===== src/rtl/serial_rx_ctrl_pkg.sv =====
// ---------------------------------------------------------------------------
// serial_rx_ctrl_pkg
// Shared definitions for the bit-serial receive path. The state encoding is
// also used by the line sampler and by debug logic, so the numeric values are
// fixed: IDLE=0, DATA=1, STOP=2, ERR=3.
// ---------------------------------------------------------------------------
package serial_rx_ctrl_pkg;

    // Default number of data bits per frame.
    localparam int DATA_BITS_DEF = 8;

    // Frame controller states.
    typedef enum logic [1:0] {
        ST_IDLE = 2'd0,
        ST_DATA = 2'd1,
        ST_STOP = 2'd2,
        ST_ERR  = 2'd3
    } rx_state_e;

endpackage


===== src/rtl/serial_rx_ctrl_byte_buffer.sv =====
// ---------------------------------------------------------------------------
// rx_byte_buffer
// One-entry valid/ready holding register for received bytes, with sticky
// overrun detection.
//
// Ports:
//   clk, reset_n  - clock, asynchronous active-low reset
//   push_i        - a completed byte is offered this cycle
//   push_data_i   - the completed byte
//   clr_i         - clears the sticky overrun flag (a coincident drop wins)
//   rx_ready      - consumer accepts rx_data when rx_valid & rx_ready
//   rx_data       - held byte, stable while rx_valid=1 and not accepted
//   rx_valid      - rx_data holds an unconsumed byte
//   overrun       - sticky: a pushed byte was dropped because the entry was full
//
// Handshake: a transfer happens on a rising edge where rx_valid & rx_ready.
// A push in the same cycle as a transfer refills the entry.
// ---------------------------------------------------------------------------
module rx_byte_buffer #(
    parameter int W = 8
) (
    input  logic         clk,
    input  logic         reset_n,
    input  logic         push_i,
    input  logic [W-1:0] push_data_i,
    input  logic         clr_i,
    input  logic         rx_ready,
    output logic [W-1:0] rx_data,
    output logic         rx_valid,
    output logic         overrun
);

    logic [W-1:0] data_q;
    logic         valid_q;
    logic         ovr_q;
    logic         can_load;
    logic         drop;

    // The entry is free if empty or being drained in this very cycle.
    assign can_load = !valid_q || rx_ready;
    assign drop     = push_i && !can_load;

    always_ff @(posedge clk or negedge reset_n) begin
        if (!reset_n) begin
            data_q  <= '0;
            valid_q <= 1'b0;
            ovr_q   <= 1'b0;
        end else begin
            if (push_i && can_load) begin
                data_q  <= push_data_i;
                valid_q <= 1'b1;
            end else if (valid_q && rx_ready) begin
                valid_q <= 1'b0;
            end

            if (drop) begin
                ovr_q <= 1'b1;
            end else if (clr_i) begin
                ovr_q <= 1'b0;
            end
        end
    end

    assign rx_data  = data_q;
    assign rx_valid = valid_q;
    assign overrun  = ovr_q;

endmodule


===== src/rtl/serial_rx_ctrl.sv =====
// ---------------------------------------------------------------------------
// serial_rx_ctrl
// Frame controller for the bit-serial receive path. Sequences start/data/stop
// framing on qualified bit strobes, assembles data bits LSB-first and hands
// each byte to the consumer through rx_byte_buffer.
//
// Ports:
//   clk, reset_n - clock, asynchronous active-low reset
//   bit_en       - sample strobe; rx_in is only evaluated when bit_en=1
//   rx_in        - serial line level (idle=1, start=0, stop=1)
//   rx_data      - buffered received byte
//   rx_valid     - rx_data holds an unconsumed byte
//   rx_ready     - consumer accepts rx_data when rx_valid & rx_ready
//   frame_err    - one-cycle pulse on a bad stop bit
//   overrun      - sticky; a completed byte was dropped (buffer full)
//   err_cnt      - saturating count of framing errors
//   err_clr      - clears overrun and err_cnt (a coincident set wins)
//   busy         - FSM not in IDLE
//   dbg_state    - current FSM state (serial_rx_ctrl_pkg encoding)
// ---------------------------------------------------------------------------
module serial_rx_ctrl
    import serial_rx_ctrl_pkg::*;
#(
    parameter int DATA_BITS = DATA_BITS_DEF,
    parameter int ERR_CNT_W = 8
) (
    input  logic                 clk,
    input  logic                 reset_n,
    input  logic                 bit_en,
    input  logic                 rx_in,
    output logic [DATA_BITS-1:0] rx_data,
    output logic                 rx_valid,
    input  logic                 rx_ready,
    output logic                 frame_err,
    output logic                 overrun,
    output logic [ERR_CNT_W-1:0] err_cnt,
    input  logic                 err_clr,
    output logic                 busy,
    output logic [1:0]           dbg_state
);

    localparam int CNT_W = $clog2(DATA_BITS);

    rx_state_e            state_q;
    logic [CNT_W-1:0]     cnt_q;
    logic [DATA_BITS-1:0] shift_q;
    logic                 frame_err_q;
    logic [ERR_CNT_W-1:0] err_cnt_q;
    logic [ERR_CNT_W-1:0] err_cnt_d;
    logic                 stop_ok;
    logic                 stop_bad;

    assign stop_ok  = bit_en && (state_q == ST_STOP) && rx_in;
    assign stop_bad = bit_en && (state_q == ST_STOP) && !rx_in;

    // A framing error in the same cycle as err_clr leaves a count of one.
    always_comb begin
        err_cnt_d = err_cnt_q;
        if (stop_bad) begin
            if (err_clr) begin
                err_cnt_d = ERR_CNT_W'(1);
            end else if (err_cnt_q != '1) begin
                err_cnt_d = err_cnt_q + ERR_CNT_W'(1);
            end
        end else if (err_clr) begin
            err_cnt_d = '0;
        end
    end

    always_ff @(posedge clk or negedge reset_n) begin
        if (!reset_n) begin
            state_q     <= ST_IDLE;
            cnt_q       <= '0;
            shift_q     <= '0;
            frame_err_q <= 1'b0;
            err_cnt_q   <= '0;
        end else begin
            frame_err_q <= stop_bad;
            err_cnt_q   <= err_cnt_d;
            if (bit_en) begin
                case (state_q)
                    ST_IDLE: begin
                        if (!rx_in) begin
                            state_q <= ST_DATA;
                            cnt_q   <= '0;
                        end
                    end
                    ST_DATA: begin
                        // Right shift: the first data bit lands in bit 0.
                        shift_q <= {rx_in, shift_q[DATA_BITS-1:1]};
                        if (cnt_q == CNT_W'(DATA_BITS - 1)) begin
                            state_q <= ST_STOP;
                            cnt_q   <= '0;
                        end else begin
                            cnt_q <= cnt_q + CNT_W'(1);
                        end
                    end
                    ST_STOP: begin
                        state_q <= rx_in ? ST_IDLE : ST_ERR;
                    end
                    ST_ERR: begin
                        // Only a mark level resynchronises; a 0 never starts a frame here.
                        if (rx_in) begin
                            state_q <= ST_IDLE;
                        end
                    end
                    default: state_q <= ST_IDLE;
                endcase
            end
        end
    end

    rx_byte_buffer #(
        .W (DATA_BITS)
    ) u_buf (
        .clk         (clk),
        .reset_n     (reset_n),
        .push_i      (stop_ok),
        .push_data_i (shift_q),
        .clr_i       (err_clr),
        .rx_ready    (rx_ready),
        .rx_data     (rx_data),
        .rx_valid    (rx_valid),
        .overrun     (overrun)
    );

    assign frame_err = frame_err_q;
    assign err_cnt   = err_cnt_q;
    assign busy      = (state_q != ST_IDLE);
    assign dbg_state = state_q;

endmodule


===== config.mk =====
export PLATFORM = ihp-sg13g2
export DESIGN_NAME = serial_rx_ctrl
export DESIGN_NICKNAME = d
export VERILOG_FILES = /design/src/rtl/serial_rx_ctrl_pkg.sv /design/src/rtl/serial_rx_ctrl_byte_buffer.sv /design/src/rtl/serial_rx_ctrl.sv
export SDC_FILE = /design/constraint.sdc
export NUM_CORES = 1
export LEC_CHECK = 0
export BUFFER_PORTS_ARGS = -buffer_cell sg13g2_buf_4
export CORE_MARGIN = 20
export CORE_UTILIZATION = 49
export DETAILED_ROUTE_END_ITERATION = 10
export MAX_ROUTING_LAYER = Metal4
export PLACE_DENSITY = 0.77
export SLEW_MARGIN = 15
export SYNTH_ARGS = -nofsm -noshare
export SYNTH_HDL_FRONTEND = slang
export SYNTH_HIERARCHICAL = 1
export SYNTH_SLANG_ARGS = --single-unit

===== constraint.sdc =====
create_clock -name clk -period 0.9 [get_ports clk]
set_input_delay 0.18 -clock clk [delete_from_list [all_inputs] [get_ports clk]]
set_output_delay 0.18 -clock clk [all_outputs]
set_load 0.005 [all_outputs]

==> flow_summary.ini, run 1 <==
[yosys]
synth_area_leader_cell = dfrbpq_1
ys.flop_type = dfrbpq_1
synth-seq-cells = 32
synth_area_leaders = dfrbpq_1, mux2_1, a21oi_1
synth_compound_area_share_pct = 6.70
syn-num-nets = 125
muxShareOfSynthArea_pct = 11.5
yosysMostFrequentCell = dfrbpq_1
synth_xor_xnor_area_share_pct = 0
synthDistinctLibCells = 23
synth-simple-area-share_pct = 17.9
ys_warn_count = 4
netlist.area_leader.share_pct = 62.3
syn_area_sq_um = 2520
synth_cells = 119
synth-seq-area-share_pct = 62.3
synthTopCellsByCount = dfrbpq_1, mux2_1, a21oi_1, nor3_1, o21ai_1
synth_comb_area_leader = simple AND/OR/NAND/NOR gates
syn_avg_cell_area_sq_um = 21.1

[routing]
wire_per_inst_um = 22.8
drtIter0Drc = 58
drc = 0
wl_metal2_mm = 2.60
route.metal4.wl_um = 45
via_per_inst = 5.62
vias = 1102
ant_nets = 0
firstDrtPassIters = 4
route.top_layer_used = Metal4
metal3WireLength_mm = 1.81
wl_mm = 4.46

[clock_tree]
cts_root_buffer = buf_4
cts_tree = built
clk_pin_slew_worst_paths_ns = 0.04
cts_sinks = 32
clk_latency_ns = 0.21
cts_buffers = 9
ctsHoldBuffers = 0
clockBufferDepth = 2
h-tree-depth = 3

[sta]
hold_viol = 0
max_freq_mhz = 1060
relSlewSlack_pct = 90.9
finalCritPeriodShare_pct = 105
setup_viol = 3
rsz0062_at_grt = true
slew_viol_final = 0
drv_fanout = 0
finalClockSkew_ns = 0.00283
finalCriticalPeriod_ns = 0.945
worst_slack_ns = -0.0448
tightest_slew_ns = 0.229

[floorplan]
io_pins = 28
dieHeight_um = 112
fp.dieW_um = 112
fp-row-count = 18
start_util_pct = 52.1
die_area_sq_um = 12500
nWellTaps = 0
core-area_sq_um = 4830

[grt]
grt_pass1_wl_mm = 6.88
grt_pass1_vias = 1142
track_usage_pct = 7.07
grt-ovfl-total = 0
grt_max_degree = 9
antenna_found_initial = 0

[final_layout]
instances_no_fill = 196
stdcell_area_sq_um = 3470
area_delta_synth_final_pct = 37.9
fill_cells = 204
drive_gt1_share_pct = 33.7
diodes = 0
layout.nets = 197

[hold_path]
hold_path.class = input port to register

[power_and_ir_drop]
vdd_drop_max_v = 0.00714
p_leak_nw = 114
power_density_nw_per_um2 = 1270

[placement]
placed_cells_incl_taps = 173
place_congestion = 0.616
place_hpwl_mm = 3.27
placed_area_sq_um = 3140
numPortBuffers = 27

[setup_path]
crit_fanout = 5
worst-setup-path-type = register to register
cp-start-kind = register
critPathRequiredTime_ns = 0.99
arrival_ns = 1.04
endpoint_kind = register

[flow_run]
maxCapViolations = 0

[outcome]
violations = negative setup slack
outcome = finished with violations
[through the flow]
step / utilization [%] / hold WS [ns] / setup WS (ns) / total power, W / TNS, ns
CTS: 68.9 / 0.0999 / -0.00474 / 0.00436 / -0.00474
finish: 71.8 / 0.105 / -0.0448 / 0.00441 / -0.111
global placement: 65.0 / 0.294 / -0.0621 / 0.00351 / -0.255
floorplan: - / 0.236 / -0.0323 / 0.00310 / -0.191
detailed placement: 65.0 / 0.303 / -0.0719 / 0.00355 / -0.717
global route: 71.8 / 0.0908 / -0.120 / 0.00458 / -0.546
[where the power goes]
group	internal, W	total, W	switching (W)
logic	0.000601	0.000930	0.000329
clock network	0.000453	0.000796	0.000344
registers	0.00250	0.00268	0.000185
[state kept, by name, indices dropped and copies added, names as in the netlist]
signal and flops:
cnt_q 3, dbg_state 2, err_cnt 8, frame_err 1, shift_q 8, u_buf/overrun 1, u_buf/rx_data 8, u_buf/rx_valid 1
[cells in the final DEF, fill, tap and decap left out, drive strengths merged, types with 3 or more instances in the layout]
cell | netlist | final
dfrbpq | 32 | 32
mux2 | 16 | 16
nor2b | 3 | 3
nor2 | 6 | 6
a21oi | 8 | 8
o21ai | 8 | 8
nand2b | 6 | 6
inv | 6 | 6
nor3 | 10 | 10
buf | 1 | 78
and3 | 4 | 4
nand2 | 8 | 8
[worst max-delay path, stage by stage (launching register included)]
cell and delay, ns:
dfrbpq_1 0.19, nand4_1 0.18, nor3_2 0.18, buf_2 0.15, a21oi_2 0.07, nor3_2 0.06
[per-layer routing]
layer   track usage (%)  vias to the layer above
Metal5                -                        -
Metal1                -                      598
Metal4                0                        0
Metal3             7.85                        6
Metal2             13.1                      498
[cell families (layout without fill, tap and decap cells)]
family | count (synthesis) | in the layout
AOI/OAI and AO/OA | 18 | 18
buffers and inverters | 7 | 84
and+or+nand+nor | 46 | 46
DFF | 32 | 32
muxes | 16 | 16
[layout make-up]
class                      instances  area, sq um  share of cell area (%)
clock buffer                      16          181                    5.23
timing repair buffer              62          713                    20.5
sequential                        32         1570                    45.4
multi-input combinational         80          969                    27.9
inverter                           6         32.7                   0.941
[final timing paths]
path / endpoint / start / slack, ns / depth (start not counted)
min in group asynchronous: shift_q[6]$_DFFE_PN0P_ / reset_n / 0.17 / 1
hold / removal: err_cnt[1]$_DFFE_PN0P_ / err_clr / 0.11 / 2
setup reg to reg: err_cnt[5]$_DFFE_PN0P_ / err_cnt[3]$_DFFE_PN0P_ / -0.04 / 5
setup / recovery: err_cnt[5]$_DFFE_PN0P_ / err_cnt[3]$_DFFE_PN0P_ / -0.04 / 5
max in group asynchronous: err_cnt[3]$_DFFE_PN0P_ / reset_n / 0.44 / 2
hold reg to reg: shift_q[7]$_DFFE_PN0P_ / shift_q[7]$_DFFE_PN0P_ / 0.31 / 2
[what timing repair did]
action / in CTS / in global routing
setup buffers: 0 / 7
resized for setup: 2 / 18
setup endpoints to repair: 4 / 21
pin swaps: 3 / 10
No activity file was read; power rests on OpenSTA's default activity.
==> inputs of run 2 (changes only) <==
--- a/config.mk
+++ b/config.mk
@@ -7,10 +7,10 @@
 export LEC_CHECK = 0
 export BUFFER_PORTS_ARGS = -buffer_cell sg13g2_buf_4
 export CORE_MARGIN = 20
-export CORE_UTILIZATION = 49
+export CORE_UTILIZATION = 50
 export DETAILED_ROUTE_END_ITERATION = 10
 export MAX_ROUTING_LAYER = Metal4
-export PLACE_DENSITY = 0.77
+export PLACE_DENSITY = 0.75
 export SLEW_MARGIN = 15
 export SYNTH_ARGS = -nofsm -noshare
 export SYNTH_HDL_FRONTEND = slang
==> constraint.sdc (replaced) <==
create_clock -name clk -period 1.03 [get_ports clk]
set_input_delay 0.206 -clock clk [delete_from_list [all_inputs] [get_ports clk]]
set_output_delay 0.206 -clock clk [all_outputs]
set_load 0.005 [all_outputs]
==> flow_summary.ini, run 2 (same netlist as run 1, synthesis figures left out) <==
[routing]
drtIter0Drc = 38
metal3WireLength_mm = 1.72
vias = 1063
firstDrtPassIters = 4
via_per_inst = 6.14
ant_nets = 0
route.metal4.wl_um = 110
wl_metal2_mm = 2.56
wl_mm = 4.38
drc = 0
wire_per_inst_um = 25.3

[sta]
whs_ns = 0.127
finalCriticalPeriod_ns = 0.977
max_freq_mhz = 1020
finalClockSkew_ns = 0.00527
finalCritPeriodShare_pct = 94.8
setup_viol = 0
slew_viol_final = 0
rsz0062_at_grt = true
worst_slack_ns = 0.0533
hold_viol = 0
tightest_slew_ns = 0.237
drv_fanout = 0
relSlewSlack_pct = 90.5

[placement]
dp_worst_setup_slack_ns = -0.0226
numPortBuffers = 27
place_hpwl_mm = 3.41
place_congestion = 0.610

[final_layout]
diodes = 0
fill_cells = 227
final_common_cell = buf_4
layout_common_cells = buf_4, dfrbpq_1, buf_1, mux2_1
multi_input_area_sq_um = 909
area_delta_synth_final_pct = 26.3
layout.nets = 181
drive_gt1_share_pct = 24.9
regArea_sq_um = 1570

[power_and_ir_drop]
p_leak_nw = 124
power_density_nw_per_um2 = 1150
vdd_drop_max_v = 0.00785

[clock_tree]
clockBufferDepth = 2
cts_root_buffer = buf_4
h-tree-depth = 3
cts_sinks = 32
clk_latency_ns = 0.22
cts_tree = built
cts_buffers = 9
clk_pin_slew_worst_paths_ns = 0.04

[setup_path]
arrival_ns = 1.07
critPathRequiredTime_ns = 1.13
worst-setup-path-type = register to register
cp-start-kind = register
endpoint_kind = register
crit_fanout = 6
r2r.worst_path.cells = 6

[grt]
grt_pass1_vias = 1083
antenna_found_initial = 0
grt_pass1_wl_mm = 7.09
track_usage_pct = 7.65
grt-ovfl-total = 0
grt_max_degree = 9

[floorplan]
fp-row-count = 18
io_pins = 28
start_util_pct = 52.4
nWellTaps = 0
fp.dieW_um = 111
die_area_sq_um = 12300
core-area_sq_um = 4800
dieHeight_um = 111

[flow_run]
maxCapViolations = 0

[hold_path]
holdPathStages = 2
hold_path.class = input port to register

[outcome]
outcome = complete, no violations
-- run 2: cell count changes in the layout (fill, tap and decap cells not counted), sizes merged --
cell and change:
buf -23
-- run 2: cell type report --
class | count | share of cell area (%)
inverters | 6 | 1.03
multi-input cells | 80 | 28.6
repair buffers | 46 | 17.0
flip-flops and latches | 32 | 49.3
clock buffers | 9 | 4.11
-- run 2: what timing repair did --
| item | 4_1_cts | 5_1_grt |
|---|---|---|
| resized for setup | 0 | 1 |
| setup buffers | 0 | 1 |
| hold buffers | 0 | 0 |
| setup endpoints to repair | 0 | 2 |
-- run 2: path summary, 6_finish.rpt --
kind / from / end / slack [ns]
min in group asynchronous: reset_n / cnt_q[1]$_DFFE_PN0P_ / 0.20
hold / removal: err_clr / err_cnt[1]$_DFFE_PN0P_ / 0.13
setup reg to reg: dbg_state[0]$_DFFE_PN0P_ / err_cnt[4]$_DFFE_PN0P_ / 0.05
max in group asynchronous: reset_n / err_cnt[4]$_DFFE_PN0P_ / 0.54
hold reg to reg: u_buf/overrun$_DFFE_PN0P_ / u_buf/overrun$_DFFE_PN0P_ / 0.30
setup / recovery: dbg_state[0]$_DFFE_PN0P_ / err_cnt[4]$_DFFE_PN0P_ / 0.05
-- run 2: power by group --
group | switching [W] | internal, W
clock | 0.000271 | 0.000318
combinational | 0.000270 | 0.000451
sequential | 0.000157 | 0.00217
-- run 2: through the flow --
step	cell area [sq um]	TNS (ns)	total power, W	utilization, %	cells
after floorplan	2520	0	0.00270	-	119
after global placement	3040	0	0.00305	63.3	163
after detailed placement	3040	-0.0414	0.00308	63.3	163
after CTS	3170	0	0.00367	66.0	172
after global routing	3180	-0.0103	0.00382	66.2	173
final	3180	0	0.00364	66.2	173
-- run 2: critical path, stage by stage, from the launching register on --
cell,delay (ns)
dfrbpq_1,0.18
nand3b_1,0.12
buf_2,0.11
nor3_2,0.17
buf_1,0.13
and3_1,0.12
nor3_1,0.03
-- run 2: metal layers --
| layer | vias up | track usage (%) | share of wire, % |
|---|---|---|---|
| Metal5 | - | - | 0 |
| Metal4 | 0 | 0 | 2.5 |
| Metal3 | 20 | 7.18 | 39 |
| Metal2 | 488 | 15.9 | 58 |
| Metal1 | 555 | - | - |
==> inputs of run 3 (changes only) <==
--- a/config.mk
+++ b/config.mk
@@ -5,12 +5,12 @@
 export SDC_FILE = /design/constraint.sdc
 export NUM_CORES = 1
 export LEC_CHECK = 0
-export BUFFER_PORTS_ARGS = -buffer_cell sg13g2_buf_4
 export CORE_MARGIN = 20
 export CORE_UTILIZATION = 50
 export DETAILED_ROUTE_END_ITERATION = 10
+export DONT_BUFFER_PORTS = 1
 export MAX_ROUTING_LAYER = Metal4
-export PLACE_DENSITY = 0.75
+export PLACE_DENSITY = 0.68
 export SLEW_MARGIN = 15
 export SYNTH_ARGS = -nofsm -noshare
 export SYNTH_HDL_FRONTEND = slang
==> flow_summary.ini, run 3 (same netlist as run 1, synthesis figures left out) <==
[setup_path]
crit_start = dbg_state[1]$_DFFE_PN0P_
crit_path_end = err_cnt[6]$_DFFE_PN0P_
worst-setup-path-type = register to register
critPathRequiredTime_ns = 1.13
endpoint_kind = register
cp-start-kind = register
reg2reg_slack_ns = 0.03
r2r.worst_path.cells = 6
reg2reg_to = err_cnt[6]$_DFFE_PN0P_
arrival_ns = 1.10
crit_fanout = 7
reg2reg_from = dbg_state[1]$_DFFE_PN0P_

[sta]
rsz0062_at_grt = true
drv_fanout = 0
finalCritPeriodShare_pct = 96.8
max_freq_mhz = 1000
finalClockSkew_ns = 0.00326
relSlewSlack_pct = 93.4
setup_viol = 0
whs_ns = 0.0419
hold_viol = 0
tightest_slew_ns = 0.166
worst_slack_ns = 0.0332
slew_viol_final = 0
finalCriticalPeriod_ns = 0.997

[final_layout]
fill_cells = 239
drive_gt1_share_pct = 15.0
stdcell_area_sq_um = 2780
final_common_cell = dfrbpq_1
diodes = 0
area_delta_synth_final_pct = 10.4
final_core_util_pct = 57.9
layout.nets = 148
layout_common_cells = dfrbpq_1, mux2_1, buf_4, buf_1

[grt]
grt_pass1_vias = 950
grt_max_degree = 33
track_usage_pct = 6.93
grt_pass1_wl_mm = 6.29
antenna_found_initial = 0
grt-ovfl-total = 0

[outcome]
outcome = complete, no violations

[placement]
numPortBuffers = 0
dp_worst_setup_slack_ns = 0.00249
placed_area_sq_um = 2570
place_hpwl_mm = 2.78
place_congestion = 0.646

[routing]
via_per_inst = 6.54
ant_nets = 0
drtIter0Drc = 54
wire_per_inst_um = 28.0
wl_mm = 3.93
firstDrtPassIters = 4
drc = 0
vias = 915

[power_and_ir_drop]
power_density_nw_per_um2 = 1230
p_leak_nw = 143
power_w = 0.00342
vdd_drop_max_v = 0.0122

[clock_tree]
clk_pin_slew_worst_paths_ns = 0.04
clockBufferDepth = 2
h-tree-depth = 3
clk_latency_ns = 0.22
ctsHoldBuffers = 0
cts_tree = built
cts_root_buffer = buf_4
cts_sinks = 32
cts_buffers = 9

[floorplan]
io_pins = 28
start_util_pct = 52.4
fp-row-count = 18
nWellTaps = 0
dieHeight_um = 111
die_area_sq_um = 12300
core-area_sq_um = 4800
fp.dieW_um = 111

[hold_path]
hold_path.class = input port to register

[flow_run]
maxCapViolations = 0
run 3: cell types whose count changed in the layout (fill, tap and decap cells not counted), sizes merged:
cell	before	now
buf	55	22
run 3: worst min-delay path by stage:
stage	startpoint	to	slack, ns	cells after the start
after floorplan	err_clr	err_cnt[7]$_DFFE_PN0P_	0.26	1
after global placement	err_clr	err_cnt[7]$_DFFE_PN0P_	0.27	1
after detailed placement	err_clr	err_cnt[7]$_DFFE_PN0P_	0.27	1
after CTS	err_clr	err_cnt[7]$_DFFE_PN0P_	0.04	1
after global routing	err_clr	err_cnt[1]$_DFFE_PN0P_	0.03	1
final	err_clr	err_cnt[7]$_DFFE_PN0P_	0.04	1
run 3: cell type report:
class	instances	area, sq um	area share [%]
flip-flops and latches	32	1570	56.5
multi-input cells	80	918	33.1
clock buffers	9	131	4.70
repair buffers	13	127	4.57
inverters	6	32.7	1.18
run 3: per-stage QoR:
step | TNS [ns] | instances
finish | 0 | 140
global route | -0.0319 | 140
CTS | 0 | 137
detailed placement | 0 | 126
global placement | 0 | 126
floorplan | 0 | 119
run 3: where the power goes:
part | switching [W] | total, W | internal (W)
Clock | 0.000278 | 0.000597 | 0.000319
Combinational | 0.000199 | 0.000486 | 0.000287
Sequential | 0.000160 | 0.00234 | 0.00218
run 3: critical path, cell delays in order, from the launching register on:
cell	delay, ns
dfrbpq_2	0.19
nand3b_1	0.17
buf_1	0.12
nor3_2	0.11
buf_8	0.11
and4_1	0.15
nor3_1	0.03
run 3: metal layers:
metal	vias up	GRT usage [%]	wire length (um)
Metal5	-	-	0
Metal2	418	13.0	2070
Metal4	0	0	22
Metal1	489	-	-
Metal3	8	7.54	1830
run 3: timing repair:
action | in CTS | in global routing
pin swaps | 1 | 4
gates resized for setup | 0 | 3
hold endpoints to repair | 0 | 0
endpoints found under the setup margin | 1 | 22
setup buffers | 2 | 3
